$ cat src/rtl/msrh_pkg.sv
// Shared types for the ROB flush controller: the recovery FSM encoding and the
// exception-cause width.
package msrh_pkg;

    localparam int EXCEPT_W_DEF = 5;

    typedef logic [EXCEPT_W_DEF-1:0] except_t;

    typedef enum logic [1:0] {
        IDLE     = 2'd0,
        FLUSH    = 2'd1,
        DRAIN    = 2'd2,
        REDIRECT = 2'd3
    } flush_ctrl_state_t;

endpackage

$ cat src/rtl/msrh_rob_occ_cnt.sv
// ROB block occupancy counter: one allocation and one retirement per cycle,
// holding at zero if a retirement arrives with nothing allocated.
module msrh_rob_occ_cnt #(
    parameter int SIZE = 16
) (
    input  logic                   i_clk,
    input  logic                   i_reset_n,
    input  logic                   i_inc,
    input  logic                   i_dec,
    output logic [$clog2(SIZE):0]  o_cnt,
    output logic                   o_full,
    output logic                   o_empty
);

    localparam int W = $clog2(SIZE) + 1;

    logic [W-1:0] cnt_q, cnt_d;

    always_comb begin
        cnt_d = cnt_q;
        if (i_inc && !i_dec) begin
            cnt_d = cnt_q + W'(1);
        end else if (i_dec && !i_inc && (cnt_q != '0)) begin
            cnt_d = cnt_q - W'(1);
        end
    end

    always_ff @(posedge i_clk) begin
        if (!i_reset_n) begin
            cnt_q <= '0;
        end else begin
            cnt_q <= cnt_d;
        end
    end

`ifndef SYNTHESIS
    always_ff @(posedge i_clk) begin
        if (i_reset_n) begin
            assert (!(i_dec && !i_inc && (cnt_q == '0)))
                else $error("occ_cnt: retirement with ROB empty");
        end
    end
`endif

    assign o_cnt   = cnt_q;
    assign o_full  = (cnt_q == W'(SIZE));
    assign o_empty = (cnt_q == '0);

endmodule

$ cat src/rtl/msrh_rob_flush_ctrl.sv
// ROB allocation stall and flush recovery sequencer: FLUSH broadcast, drain of
// dead blocks until the ROB is empty, then a held frontend redirect.
module msrh_rob_flush_ctrl
    import msrh_pkg::*;
#(
    parameter int CMT_BLK_SIZE = 16,
    parameter int VADDR_W      = 39,
    parameter int EXCEPT_W     = EXCEPT_W_DEF
) (
    input  logic                          i_clk,
    input  logic                          i_reset_n,
    input  logic                          i_disp_valid,
    output logic                          o_disp_stall,
    input  logic                          i_cmt_commit,
    input  logic                          i_cmt_flush_valid,
    input  logic                          i_cmt_all_dead,
    input  logic                          i_cmt_except_valid,
    input  logic [EXCEPT_W-1:0]           i_cmt_except_type,
    input  logic [VADDR_W-1:0]            i_cmt_upd_pc_vaddr,
    input  logic [VADDR_W-1:0]            i_trap_vec,
    output logic                          o_flush_valid,
    output logic                          o_trap_valid,
    output logic [EXCEPT_W-1:0]           o_trap_cause,
    output logic                          o_redirect_valid,
    output logic [VADDR_W-1:0]            o_redirect_vaddr,
    input  logic                          i_redirect_ready,
    output logic [$clog2(CMT_BLK_SIZE):0] o_occupancy
);

    flush_ctrl_state_t    state_q, state_d;
    logic [VADDR_W-1:0]   target_q, target_d;
    logic [EXCEPT_W-1:0]  cause_q, cause_d;
    logic                 except_q, except_d;

    logic occ_full, occ_empty;
    logic alloc, trig;

    // Stall depends only on registered state so dispatch never sees a
    // combinational path from the commit port.
    assign o_disp_stall = (state_q != IDLE) | occ_full;
    assign alloc        = i_disp_valid & ~o_disp_stall;
    assign trig         = i_cmt_commit & i_cmt_flush_valid & ~i_cmt_all_dead;

    msrh_rob_occ_cnt #(
        .SIZE (CMT_BLK_SIZE)
    ) u_occ (
        .i_clk     (i_clk),
        .i_reset_n (i_reset_n),
        .i_inc     (alloc),
        .i_dec     (i_cmt_commit),
        .o_cnt     (o_occupancy),
        .o_full    (occ_full),
        .o_empty   (occ_empty)
    );

    always_comb begin
        state_d  = state_q;
        target_d = target_q;
        cause_d  = cause_q;
        except_d = except_q;
        case (state_q)
            IDLE: begin
                if (trig) begin
                    state_d  = FLUSH;
                    target_d = i_cmt_except_valid ? i_trap_vec : i_cmt_upd_pc_vaddr;
                    cause_d  = i_cmt_except_type;
                    except_d = i_cmt_except_valid;
                end
            end
            FLUSH:    state_d = DRAIN;
            DRAIN:    if (occ_empty) state_d = REDIRECT;
            REDIRECT: if (i_redirect_ready) state_d = IDLE;
            default:  state_d = IDLE;
        endcase
    end

    always_ff @(posedge i_clk) begin
        if (!i_reset_n) begin
            state_q  <= IDLE;
            target_q <= '0;
            cause_q  <= '0;
            except_q <= 1'b0;
        end else begin
            state_q  <= state_d;
            target_q <= target_d;
            cause_q  <= cause_d;
            except_q <= except_d;
        end
    end

`ifndef SYNTHESIS
    always_ff @(posedge i_clk) begin
        if (i_reset_n && (state_q == DRAIN)) begin
            assert (!trig)
                else $error("flush_ctrl: live flushing commit while draining");
        end
    end
`endif

    // Payloads are zeroed outside their valid cycle so idle outputs read 0.
    assign o_flush_valid    = (state_q == FLUSH);
    assign o_trap_valid     = o_flush_valid & except_q;
    assign o_trap_cause     = o_trap_valid ? cause_q : '0;
    assign o_redirect_valid = (state_q == REDIRECT);
    assign o_redirect_vaddr = o_redirect_valid ? target_q : '0;

endmodule

$ cat config.mk
export PLATFORM = ihp-sg13g2
export DESIGN_NAME = msrh_rob_flush_ctrl
export DESIGN_NICKNAME = d
export VERILOG_FILES = /design/src/rtl/msrh_pkg.sv /design/src/rtl/msrh_rob_occ_cnt.sv /design/src/rtl/msrh_rob_flush_ctrl.sv
export SDC_FILE = /design/constraint.sdc
export NUM_CORES = 1
export LEC_CHECK = 0
export ABC_AREA = 1
export BUFFER_PORTS_ARGS = -buffer_cell sg13g2_buf_2
export CAP_MARGIN = 10
export CELL_PAD_IN_SITES_DETAIL_PLACEMENT = 2
export CELL_PAD_IN_SITES_GLOBAL_PLACEMENT = 2
export CORE_ASPECT_RATIO = 0.5
export CORE_MARGIN = 25
export CORE_UTILIZATION = 31
export DETAILED_ROUTE_END_ITERATION = 10
export HOLD_SLACK_MARGIN = 0.05
export PLACE_DENSITY = 0.95
export SYNTH_ARGS = -nofsm -noshare
export SYNTH_HDL_FRONTEND = slang
export SYNTH_SLANG_ARGS = --single-unit
export TNS_END_PERCENT = 30
$ cat constraint.sdc
create_clock -name i_clk -period 2.16 [get_ports i_clk]
set_input_delay 0.324 -clock i_clk [delete_from_list [all_inputs] [get_ports i_clk]]
set_output_delay 0.324 -clock i_clk [all_outputs]
set_load 0.1 [all_outputs]
$ cat ihp-sg13g2_excerpts/config.mk
# Some lines of ihp-sg13g2/config.mk
# The design's config.mk overrides what is set with ?=.
export DONT_USE_CELLS += \
sg13g2_lgcp_1 \
sg13g2_sighold \
sg13g2_slgcp_1 \
sg13g2_dfrbp_2
export IO_PLACER_V ?= Metal2
export IO_PLACER_H ?= Metal3
export MIN_ROUTING_LAYER    ?= Metal2
export MAX_ROUTING_LAYER    ?= Metal5
$ cat ihp-sg13g2_excerpts/tech.lef
# Some lines of ihp-sg13g2/lef/sg13g2_tech.lef
LAYER Metal1
  TYPE ROUTING ;
  DIRECTION HORIZONTAL ;
  PITCH 0.42 ;
  WIDTH 0.16 ;
END Metal1
LAYER Metal2
  TYPE ROUTING ;
  DIRECTION VERTICAL ;
  PITCH 0.48 ;
  WIDTH 0.20 ;
END Metal2
LAYER Metal3
  TYPE ROUTING ;
  DIRECTION HORIZONTAL ;
  PITCH 0.42 ;
  WIDTH 0.20 ;
END Metal3
LAYER Metal4
  TYPE ROUTING ;
  DIRECTION VERTICAL ;
  PITCH 0.48 ;
  WIDTH 0.20 ;
END Metal4
LAYER Metal5
  TYPE ROUTING ;
  DIRECTION HORIZONTAL ;
  PITCH 0.42 ;
  WIDTH 0.20 ;
END Metal5
# Some lines of ihp-sg13g2/lef/sg13g2_stdcell.lef
SITE CoreSite
  CLASS CORE ;
  SIZE 0.48 BY 3.78 ;
END CoreSite
$ cat ihp-sg13g2_excerpts/setRC.tcl
# Some lines of ihp-sg13g2/setRC.tcl
# Resistance in kohm and capacitance in pF, per um of wire. Final timing uses extracted values instead.
set_layer_rc -layer Metal2 -resistance 2.53519E-03 -capacitance 1.69121E-04
set_layer_rc -layer Metal3 -resistance 1.54329E-03 -capacitance 1.82832E-04
set_layer_rc -layer Metal4 -resistance 6.31424E-04 -capacitance 1.66454E-04
set_layer_rc -layer Metal5 -resistance 6.84051E-04 -capacitance 8.57431E-05
set_wire_rc -signal -resistance 2.07259E-03 -capacitance 1.73072E-04
set_wire_rc -clock -resistance 2.48603E-03 -capacitance 1.44812E-04
$ cat ihp-sg13g2_excerpts/cells.lib
/* An excerpt, not the whole library; the values are those that the flow read. Cells: for some kinds
   of gate, the type with the most instances after synthesis of run 1. Some cells of the worst setup
   path after synthesis of run 1 are included. Delay tables are given for some arcs of that path,
   cut to the rows and columns near its slews and loads. Other cells, attributes and tables are
   omitted. */
/* ihp-sg13g2/lib/sg13g2_stdcell_typ_1p20V_25C.lib */
library (sg13g2_stdcell_typ_1p20V_25C) {
  delay_model : table_lookup;
  capacitive_load_unit (1,pf);
  leakage_power_unit : "1pW";
  time_unit : "1ns";
  voltage_unit : "1V";
  nom_temperature : 25;
  nom_voltage : 1.2;
  operating_conditions (sg13g2_stdcell_typ_1p20V_25C) {
    process : 1;
    temperature : 25;
    voltage : 1.2;
  }
  lu_table_template (TIMING_DELAY_7x7ds1) {
    variable_1 : input_net_transition;
    variable_2 : total_output_net_capacitance;
  }
  cell (sg13g2_a21oi_1) {
    area : 9.072;
    cell_leakage_power : 114.477;
    pin (Y) {
      direction : "output";
      function : "!((A1*A2)+B1)";
    }
    pin (A1) {
      direction : "input";
      capacitance : 0.00301392;
    }
    pin (A2) {
      direction : "input";
      capacitance : 0.00304949;
    }
    pin (B1) {
      direction : "input";
      capacitance : 0.00287829;
    }
  }
  cell (sg13g2_dfrbpq_1) {
    area : 48.9888;
    cell_leakage_power : 510.516;
    pin (Q) {
      direction : "output";
      function : "IQ";
      timing () {
        related_pin : "CLK";
        timing_sense : non_unate;
        timing_type : rising_edge;
        cell_rise (TIMING_DELAY_7x7ds1) {
          index_1 ("0.0186, 0.0966");
          index_2 ("0.001, 0.0234");
          values ( \
            "0.156312, 0.221556", \
            "0.193883, 0.259702" \
          );
        }
      }
    }
    pin (CLK) {
      direction : "input";
      capacitance : 0.00276968;
    }
    pin (D) {
      direction : "input";
      capacitance : 0.00141962;
    }
    pin (RESET_B) {
      direction : "input";
      capacitance : 0.00508666;
    }
    ff (IQ,IQN) {
      clear : "RESET_B'";
      clocked_on : "CLK";
      next_state : "D";
    }
  }
  cell (sg13g2_inv_1) {
    area : 5.4432;
    pin (Y) {
      direction : "output";
      function : "!(A)";
      timing () {
        related_pin : "A";
        timing_sense : negative_unate;
        timing_type : combinational;
        cell_fall (TIMING_DELAY_7x7ds1) {
          index_1 ("0.0186, 0.0966, 0.174");
          index_2 ("0.001, 0.0234");
          values ( \
            "0.0198838, 0.0721482", \
            "0.0396842, 0.11785", \
            "0.0504068, 0.151895" \
          );
        }
      }
    }
    pin (A) {
      direction : "input";
      capacitance : 0.00286745;
    }
  }
  cell (sg13g2_nand2_1) {
    area : 7.2576;
    pin (Y) {
      direction : "output";
      function : "!(A*B)";
      timing () {
        related_pin : "A";
        timing_sense : negative_unate;
        timing_type : combinational;
        cell_fall (TIMING_DELAY_7x7ds1) {
          index_1 ("0.3294, 0.6408, 1.263");
          index_2 ("0.001, 0.0234, 0.039");
          values ( \
            "0.083334, 0.257155, 0.338092", \
            "0.108238, 0.339725, 0.442995", \
            "0.142924, 0.458353, 0.594399" \
          );
        }
      }
    }
    pin (A) {
      direction : "input";
      capacitance : 0.00288593;
    }
    pin (B) {
      direction : "input";
      capacitance : 0.00297812;
    }
  }
  cell (sg13g2_nor2_1) {
    area : 7.2576;
    pin (Y) {
      direction : "output";
      function : "!(A+B)";
      timing () {
        related_pin : "B";
        timing_sense : negative_unate;
        timing_type : combinational;
        cell_rise (TIMING_DELAY_7x7ds1) {
          index_1 ("0.0186, 0.0966, 0.174, 0.3294");
          index_2 ("0.0648, 0.108, 0.18");
          values ( \
            "0.406183, 0.654438, 1.06774", \
            "0.442158, 0.690831, 1.10461", \
            "0.476635, 0.725244, 1.14", \
            "0.54924, 0.798443, 1.21217" \
          );
        }
      }
    }
    pin (A) {
      direction : "input";
      capacitance : 0.00304068;
    }
    pin (B) {
      direction : "input";
      capacitance : 0.00291906;
    }
  }
  cell (sg13g2_nor2b_1) {
    area : 9.072;
    cell_leakage_power : 130.258;
    pin (Y) {
      direction : "output";
      function : "!(A+!B_N)";
    }
    pin (A) {
      direction : "input";
      capacitance : 0.00292348;
    }
    pin (B_N) {
      direction : "input";
      capacitance : 0.00226593;
    }
  }
}
-- The excerpt's cells in the synthesized netlist of run 1
- cells by type (cell type ; count ; area of all instances (um^2)):
    a21oi_1 ; 90 ; 816.5
    nor2b_1 ; 79 ; 716.7
    dfrbpq_1 ; 52 ; 2547.4
    inv_1 ; 23 ; 125.2
    nand2_1 ; 14 ; 101.6
    nor2_1 ; 12 ; 87.1
    other types (12) ; 105 ; 923.5
    total ; 375 ; 5318.0

-- Worst setup path after synthesis of run 1, arc by arc
OpenSTA, ideal clock, no wires.
- path kind: flip-flop to output port
- clock arrival at the launching flip-flop: 0.0000 ns
- arcs (cell type ; timing arc ; edges ; input slew (ns) ; fanout ; output load (pF) ; arc delay (ns)):
    dfrbpq_1 ; CLK to Q ; rise to rise ; 0.0000 ; 4 ; 0.0149 ; 0.1877
    inv_1 ; A to Y ; rise to fall ; 0.0704 ; 3 ; 0.0085 ; 0.0563
    nor2_1 ; B to Y ; fall to rise ; 0.0417 ; 2 ; 0.1029 ; 0.6360
    nand2_1 ; A to Y ; rise to fall ; 0.8457 ; 6 ; 0.0170 ; 0.3052
    nor2_1 ; B to Y ; fall to rise ; 0.2460 ; 1 ; 0.1000 ; 0.7131
- data arrival time: 1.8984 ns
- data required time: 1.8360 ns
- slack: -0.0624 ns

==> results.py, run 1 <==
metrics = {
    "run_status": {
        "status": "complete, no violations",
    },
    "clock_tree": {
        "clk_path_buf_depth": 2,
        "clk_pin_slew_ps": 30,
        "clockRootBuffer": "buf_8",
        "clock_latency_ps": 170,
        "cts_resized": 0,
        "cts_tree": "done",
        "htreeDepth": 3,
        "cts_sinks": 52,
        "postCtsSetupBuffers": 0,
        "cts_buffers": 9,
        "cts_hold_buf": 0,
    },
    "pwr": {
        "p_leak_uw": 0.603,
        "ir_worst_vdd_uv": 9100,
        "cellInternalPower_uw": 1970,
        "p_sw_uw": 759,
        "switching_share_pct": 27.8,
        "seq_power_share_pct": 54.8,
        "combPwrFrac_pct": 24.7,
        "cellPowerDensity_nw_per_um2": 374,
        "clockPowerShare_pct": 20.5,
    },
    "placement": {
        "dp_slack_ps": 460,
        "place_congestion": 0.508,
        "placed_area_um2": 7060,
        "dp_hpwl_um": 14300,
        "io_buffers": 143,
    },
    "setup_path": {
        "critical_path_class": "reg2out",
        "crit_path_start_kind": "flop",
        "arrival_ps": 1350,
        "crit_required_ps": 1840,
        "reg2reg_depth": 7,
        "crit_start": "state_q[1]",
        "timing.rr.start": "state_q[1]",
        "path_max_fanout": 8,
        "end_kind": "primary output",
    },
    "synth": {
        "synth_area_um2": 5320,
        "synth_area_leaders": "dfrbpq_1, a21oi_1, nor2b_1",
        "ys_ff_latch": 52,
        "synth_warnings": 1,
        "synth-seq-area-share_pct": 47.9,
        "synth_cell_types": 18,
        "syn_area_per_cell_um2": 14.2,
        "netlist_instances": 375,
        "synth_top_area_cell": "dfrbpq_1",
        "yosysTopAreaCellShare_pct": 47.9,
    },
    "hold_path": {
        "min_path_cells": 2,
        "hold_class": "reg2reg",
        "hp-start": "cause_q[1]",
    },
    "sta": {
        "drv_fanout": 0,
        "max_freq_mhz": 599,
        "tightest_slew_ps": 289,
        "skew_ps": 1.75,
        "hold_viol_final": 0,
        "maxSlewHeadroom_pct": 88.5,
        "drv_slew": 0,
        "setup_viol": 0,
        "tns_ps": 0,
        "min_period_ps": 1670,
        "rsz0062_at_grt": "no",
        "layout_setup_ws_ps": 489,
        "fin_crit_sh_pct": 77.3,
    },
    "grt": {
        "antenna_found_initial": 0,
        "grt_usage_pct": 6.86,
        "grt_pass1_vias": 3398,
        "grt_pass1_wl_um": 25900,
        "grt_overflow": 0,
        "grt_start_max_net_pins": 9,
    },
    "route": {
        "drtPass1Iterations": 4,
        "drc_errors": 0,
        "drt_iter0_drc": 160,
        "detail-route-antenna-nets": 0,
        "vias": 3099,
        "vias_per_cell": 5.23,
        "routedWlPerCell_um": 29.4,
        "drt_wl_total_um": 17400,
    },
    "cells_and_area": {
        "fin_nets": 681,
        "num_antenna_cells": 0,
        "nFillCells": 1189,
        "layout_common_cells": "buf_2, a21oi_1, nor2b_1",
        "area_delta_synth_final_pct": 37.2,
        "layout-drive-gt1-share_pct": 27.7,
        "layout_commonest_cell": "buf_2",
        "design_area_um2": 7300,
    },
    "floorplan": {
        "n_tap_cell": 0,
        "core-area_um2": 16700,
        "ios": 144,
        "dieHeight_um": 143,
        "die_w_um": 235,
        "initial_core_util_pct": 31.8,
        "floorplan.rows": 24,
        "die-area_um2": 33500,
    },
    "run": {
        "maxCapViolations": 0,
    },
}
==> critical path: stages, from the launching register on <==
cell      delay (ps)
dfrbpq_1         240
nand2_1          280
buf_4            190
buf_1            130
nor2b_1           90
buf_2            240
==> worst paths after layout <==
check                                            end  slack [ps]
worst min-delay path                      cause_q[1]         290
worst min register to register            cause_q[1]         290
worst max register to register          target_q[26]         720
worst max-delay path            o_redirect_vaddr[35]         490
==> registers in the layout (all words and copies together) (netlist names) <==
name,cells
target_q,39
u_occ.o_cnt,5
except_q,1
cause_q,5
state_q,2
==> cells in the mapped netlist, drive strengths merged <==
cell type   n
a21oi      91
buf        28
dfrbpq     52
inv        26
nand2      17
nand3      13
nor2       14
nor2b      80
nor3        2
o21ai      50
tiehi       1
xnor2       1
==> cell type report <==
type,instances,area [um2],area share (%)
clock buffers,9,212,2.91
clock inverters,4,21.8,0.298
inverters,26,147,2.01
multi-input cells,268,2410,33.0
flip-flops and latches,52,2550,34.9
tie cells,52,377,5.17
repair buffers,181,1580,21.7
==> routing by layer <==
| metal | up-vias | wire [um] | track usage, % |
|---|---|---|---|
| Metal1 | 1668 | - | - |
| Metal2 | 1401 | 11600 | 20.7 |
| Metal3 | 30 | 5580 | 8.38 |
| Metal4 | 0 | 181 | 0 |
| Metal5 | - | 0 | 0 |
==> per-stage QoR <==
step                hold slack (ps)  util, %  std cells  power, uW
floorplan                       266        -        426       1990
global placement                277     42.2        579       2160
detailed placement              287     42.2        579       2190
CTS                             296     43.6        592       2760
global route                    322     43.6        592       2870
finish                          289     43.6        592       2730
==> power groups by stage <==
stage | registers [uW] | clock network, uW | logic, uW
6_report | 1500 | 560 | 674
2_1_floorplan | 1620 | 0 | 370
5_1_grt | 1510 | 610 | 750
3_3_place_gp | 1510 | 0 | 652
3_5_place_dp | 1510 | 0 | 675
4_1_cts | 1500 | 576 | 680
==> logic make-up (layout without fill, tap and decap cells) <==
kind of cell	Yosys count	count (layout)	share of synthesized area [%]
compound gates	141	141	24.2
other cells	1	52	0.136
simple gates	126	126	20.8
xor+xnor	1	1	0.273
buf+inv	54	220	6.69
flops	52	52	47.9
Note: power is estimated with default switching activity, not from simulation.
==> run 2, diff against run 1 <==
--- a/config.mk
+++ b/config.mk
@@ -5,17 +5,17 @@
 export SDC_FILE = /design/constraint.sdc
 export NUM_CORES = 1
 export LEC_CHECK = 0
-export ABC_AREA = 1
+export ABC_AREA = 0
 export BUFFER_PORTS_ARGS = -buffer_cell sg13g2_buf_2
 export CAP_MARGIN = 10
 export CELL_PAD_IN_SITES_DETAIL_PLACEMENT = 2
 export CELL_PAD_IN_SITES_GLOBAL_PLACEMENT = 2
 export CORE_ASPECT_RATIO = 0.5
 export CORE_MARGIN = 25
-export CORE_UTILIZATION = 31
+export CORE_UTILIZATION = 27
 export DETAILED_ROUTE_END_ITERATION = 10
 export HOLD_SLACK_MARGIN = 0.05
-export PLACE_DENSITY = 0.95
+export PLACE_DENSITY = 0.89
 export SYNTH_ARGS = -nofsm -noshare
 export SYNTH_HDL_FRONTEND = slang
 export SYNTH_SLANG_ARGS = --single-unit
==> constraint.sdc (replaced) <==
create_clock -name i_clk -period 1.3 [get_ports i_clk]
set_input_delay 0.195 -clock i_clk [delete_from_list [all_inputs] [get_ports i_clk]]
set_output_delay 0.195 -clock i_clk [all_outputs]
set_load 0.1 [all_outputs]
==> results.py, run 2 <==
metrics = {
    "synth": {
        "synth_cell_types": 30,
        "netlist_instances": 395,
        "synth_most_common_cell": "a21oi_1",
        "synth_top_area_cell": "dfrbpq_1",
        "synth_area_leaders": "dfrbpq_1, a21oi_1, and2_1",
        "synth_area_um2": 5840,
        "synth_warnings": 1,
        "synth-seq-area-share_pct": 43.7,
        "synth_ff_type": "dfrbpq_1",
        "ys_ff_latch": 52,
        "syn_area_per_cell_um2": 14.8,
        "yosysTopAreaCellShare_pct": 43.7,
        "synthTopCellsByCount": "a21oi_1, nor2_1, and2_1",
    },
    "route": {
        "drt_wl_total_um": 19500,
        "detail-route-antenna-nets": 0,
        "routedWlPerCell_um": 31.3,
        "drt_iter0_drc": 138,
        "drc_errors": 0,
        "drtPass1Iterations": 4,
        "vias_per_cell": 5.28,
        "vias": 3283,
    },
    "setup_path": {
        "path_depth": 5,
        "crit_path_start_kind": "flop",
        "worst-path-buf-inv": 3,
        "reg2reg_depth": 8,
        "crit_required_ps": 1110,
        "arrival_ps": 1030,
        "crit_chain": "and2_2 > buf_4 > buf_2 > and2_1 > buf_16",
        "cpPeakStageDelay_ps": 220,
        "crit_path_end": "o_redirect_vaddr[21]",
        "rr_endpoint": "target_q[25]",
        "critical-path-top-delay-family": "buffers and inverters",
        "critical_path_class": "reg2out",
        "end_kind": "primary output",
        "rrSetupSlack_ps": 140,
        "timing.rr.start": "state_q[1]",
        "crit_start": "state_q[1]",
        "slowest_stage": "dfrbpq_2",
        "path_max_fanout": 8,
    },
    "floorplan": {
        "n_tap_cell": 0,
        "initial_core_util_pct": 27.6,
        "dieHeight_um": 154,
        "ios": 144,
        "die-area_um2": 39700,
        "floorplan.rows": 27,
        "die_w_um": 258,
        "core-area_um2": 21200,
    },
    "placement": {
        "dp_hpwl_um": 16900,
        "place_inst": 609,
        "place_congestion": 0.506,
        "io_buffers": 143,
    },
    "clock_tree": {
        "cts_sinks": 52,
        "postCtsSetupBuffers": 0,
        "clockRootBuffer": "buf_8",
        "clock_latency_ps": 180,
        "cts_buffers": 9,
        "cts_tree": "done",
        "clk_path_buf_depth": 2,
        "clk_pin_slew_ps": 30,
        "htreeDepth": 3,
    },
    "cells_and_area": {
        "layout-drive-gt1-share_pct": 36.5,
        "area_delta_synth_final_pct": 53.9,
        "largest_reg_flops": 39,
        "instances_no_fill": 622,
        "nFillCells": 1452,
        "fin_nets": 711,
        "num_antenna_cells": 0,
        "layout_commonest_cell": "buf_2",
        "regMostFlops": "target_q",
        "layout_common_cells": "buf_2, a21oi_1, nor2_1",
    },
    "sta": {
        "drv_fanout": 0,
        "maxSlewHeadroom_pct": 91.0,
        "drv_slew": 0,
        "tightest_slew_ps": 226,
        "min_period_ps": 1220,
        "setup_viol": 0,
        "fin_crit_sh_pct": 94.2,
        "max_freq_mhz": 817,
        "skew_ps": 2.31,
        "hold_viol_final": 0,
        "holdWs_ps": 167,
    },
    "pwr": {
        "p_leak_uw": 0.824,
        "cellPowerDensity_nw_per_um2": 409,
        "ir_worst_vdd_uv": 20400,
    },
    "hold_path": {
        "hold_class": "in2reg",
        "min_path_cells": 2,
    },
    "grt": {
        "grt_pass1_vias": 3589,
        "grt_overflow": 0,
        "grt_usage_pct": 6.56,
        "grt_pass1_wl_um": 29100,
        "grt_start_max_net_pins": 9,
        "antenna_found_initial": 0,
    },
    "run_status": {
        "status": "complete, no violations",
    },
    "run": {
        "maxCapViolations": 0,
    },
}
## run 2: cell count changes after synthesis, sizes merged, moves of 3 or more
cell,before,now
a21oi,91,83
and2,0,54
buf,28,31
inv,26,5
mux2,0,8
nand2,17,7
nand2b,0,4
nand3,13,7
nand4,0,3
nor2,14,81
nor2b,80,42
o21ai,50,3
or2,0,3
## run 2: logic make-up (layout without fill, tap and decap cells)
logic type                Yosys count  count (layout)  share of synthesized area [%]
other                               1              52                          0.124
muxes                               8               8                           2.49
and+or+nand+nor                   208             208                           31.5
DFF                                52              52                           43.7
buffers and inverters              36             212                           7.03
AOI/OAI and AO/OA                  88              88                           14.7
xor gates and xnor gates            2               2                          0.498
## run 2: per-stage QoR
| stage | setup slack, ps | util, % | total power [uW] | instance area (um2) | setup TNS (ps) |
|---|---|---|---|---|---|
| 5_1_grt | -5.87 | 42.4 | 3810 | 8980 | -14.2 |
| 4_1_cts | 5.20 | 42.2 | 3700 | 8930 | 0 |
| 3_3_place_gp | 187 | 40.8 | 2730 | 8640 | 0 |
| 3_5_place_dp | 109 | 40.8 | 2760 | 8640 | 0 |
| 2_1_floorplan | -68.7 | - | 2570 | 6250 | -758 |
| 6_report | 75.8 | 42.4 | 3680 | 8980 | 0 |
## run 2: worst min path at each step
stage / start / to / slack, ps
5_1_grt: i_redirect_ready / state_q[1] / 160
3_3_place_gp: target_q[36] / target_q[36] / 300
4_1_cts: i_redirect_ready / state_q[1] / 160
2_1_floorplan: i_redirect_ready / state_q[1] / 270
3_5_place_dp: target_q[36] / target_q[36] / 300
6_report: i_redirect_ready / state_q[1] / 170
## run 2: power breakdown
| group | internal [uW] | switching (uW) | total, uW |
|---|---|---|---|
| Combinational | 207 | 266 | 472 |
| Clock | 519 | 413 | 933 |
| Sequential | 2240 | 32.0 | 2270 |
## run 2: layout make-up
class	instances	area (um2)	share of cell area, %
multi-input combinational	306	2910	32.4
timing repair buffer	194	2880	32.1
sequential	52	2550	28.4
tie	52	377	4.20
clock buffer	9	212	2.36
inverter	5	27.2	0.303
clock inverter	4	21.8	0.242
## run 2: worst register-to-register path: stages, from the launching register on
cell and delay [ps]:
dfrbpq_2 210, nor2_2 70, nand4_1 130, buf_4 140, buf_2 120, buf_1 150
nor2_1 90, a21oi_1 50, nor2_1 70
## run 2: timing repair
| item | 4_1_cts | 5_1_grt |
|---|---|---|
| gates resized for setup | 14 | 11 |
| setup endpoints to repair | 23 | 37 |
| hold buffers | 0 | 0 |
## run 2: layer usage
layer | routed length, um | vias to the layer above | global-route usage, %
Metal1 | - | 1733 | -
Metal2 | 13500 | 1527 | 20.4
Metal3 | 5680 | 23 | 7.29
Metal4 | 317 | 0 | 0
Metal5 | 0 | - | 0
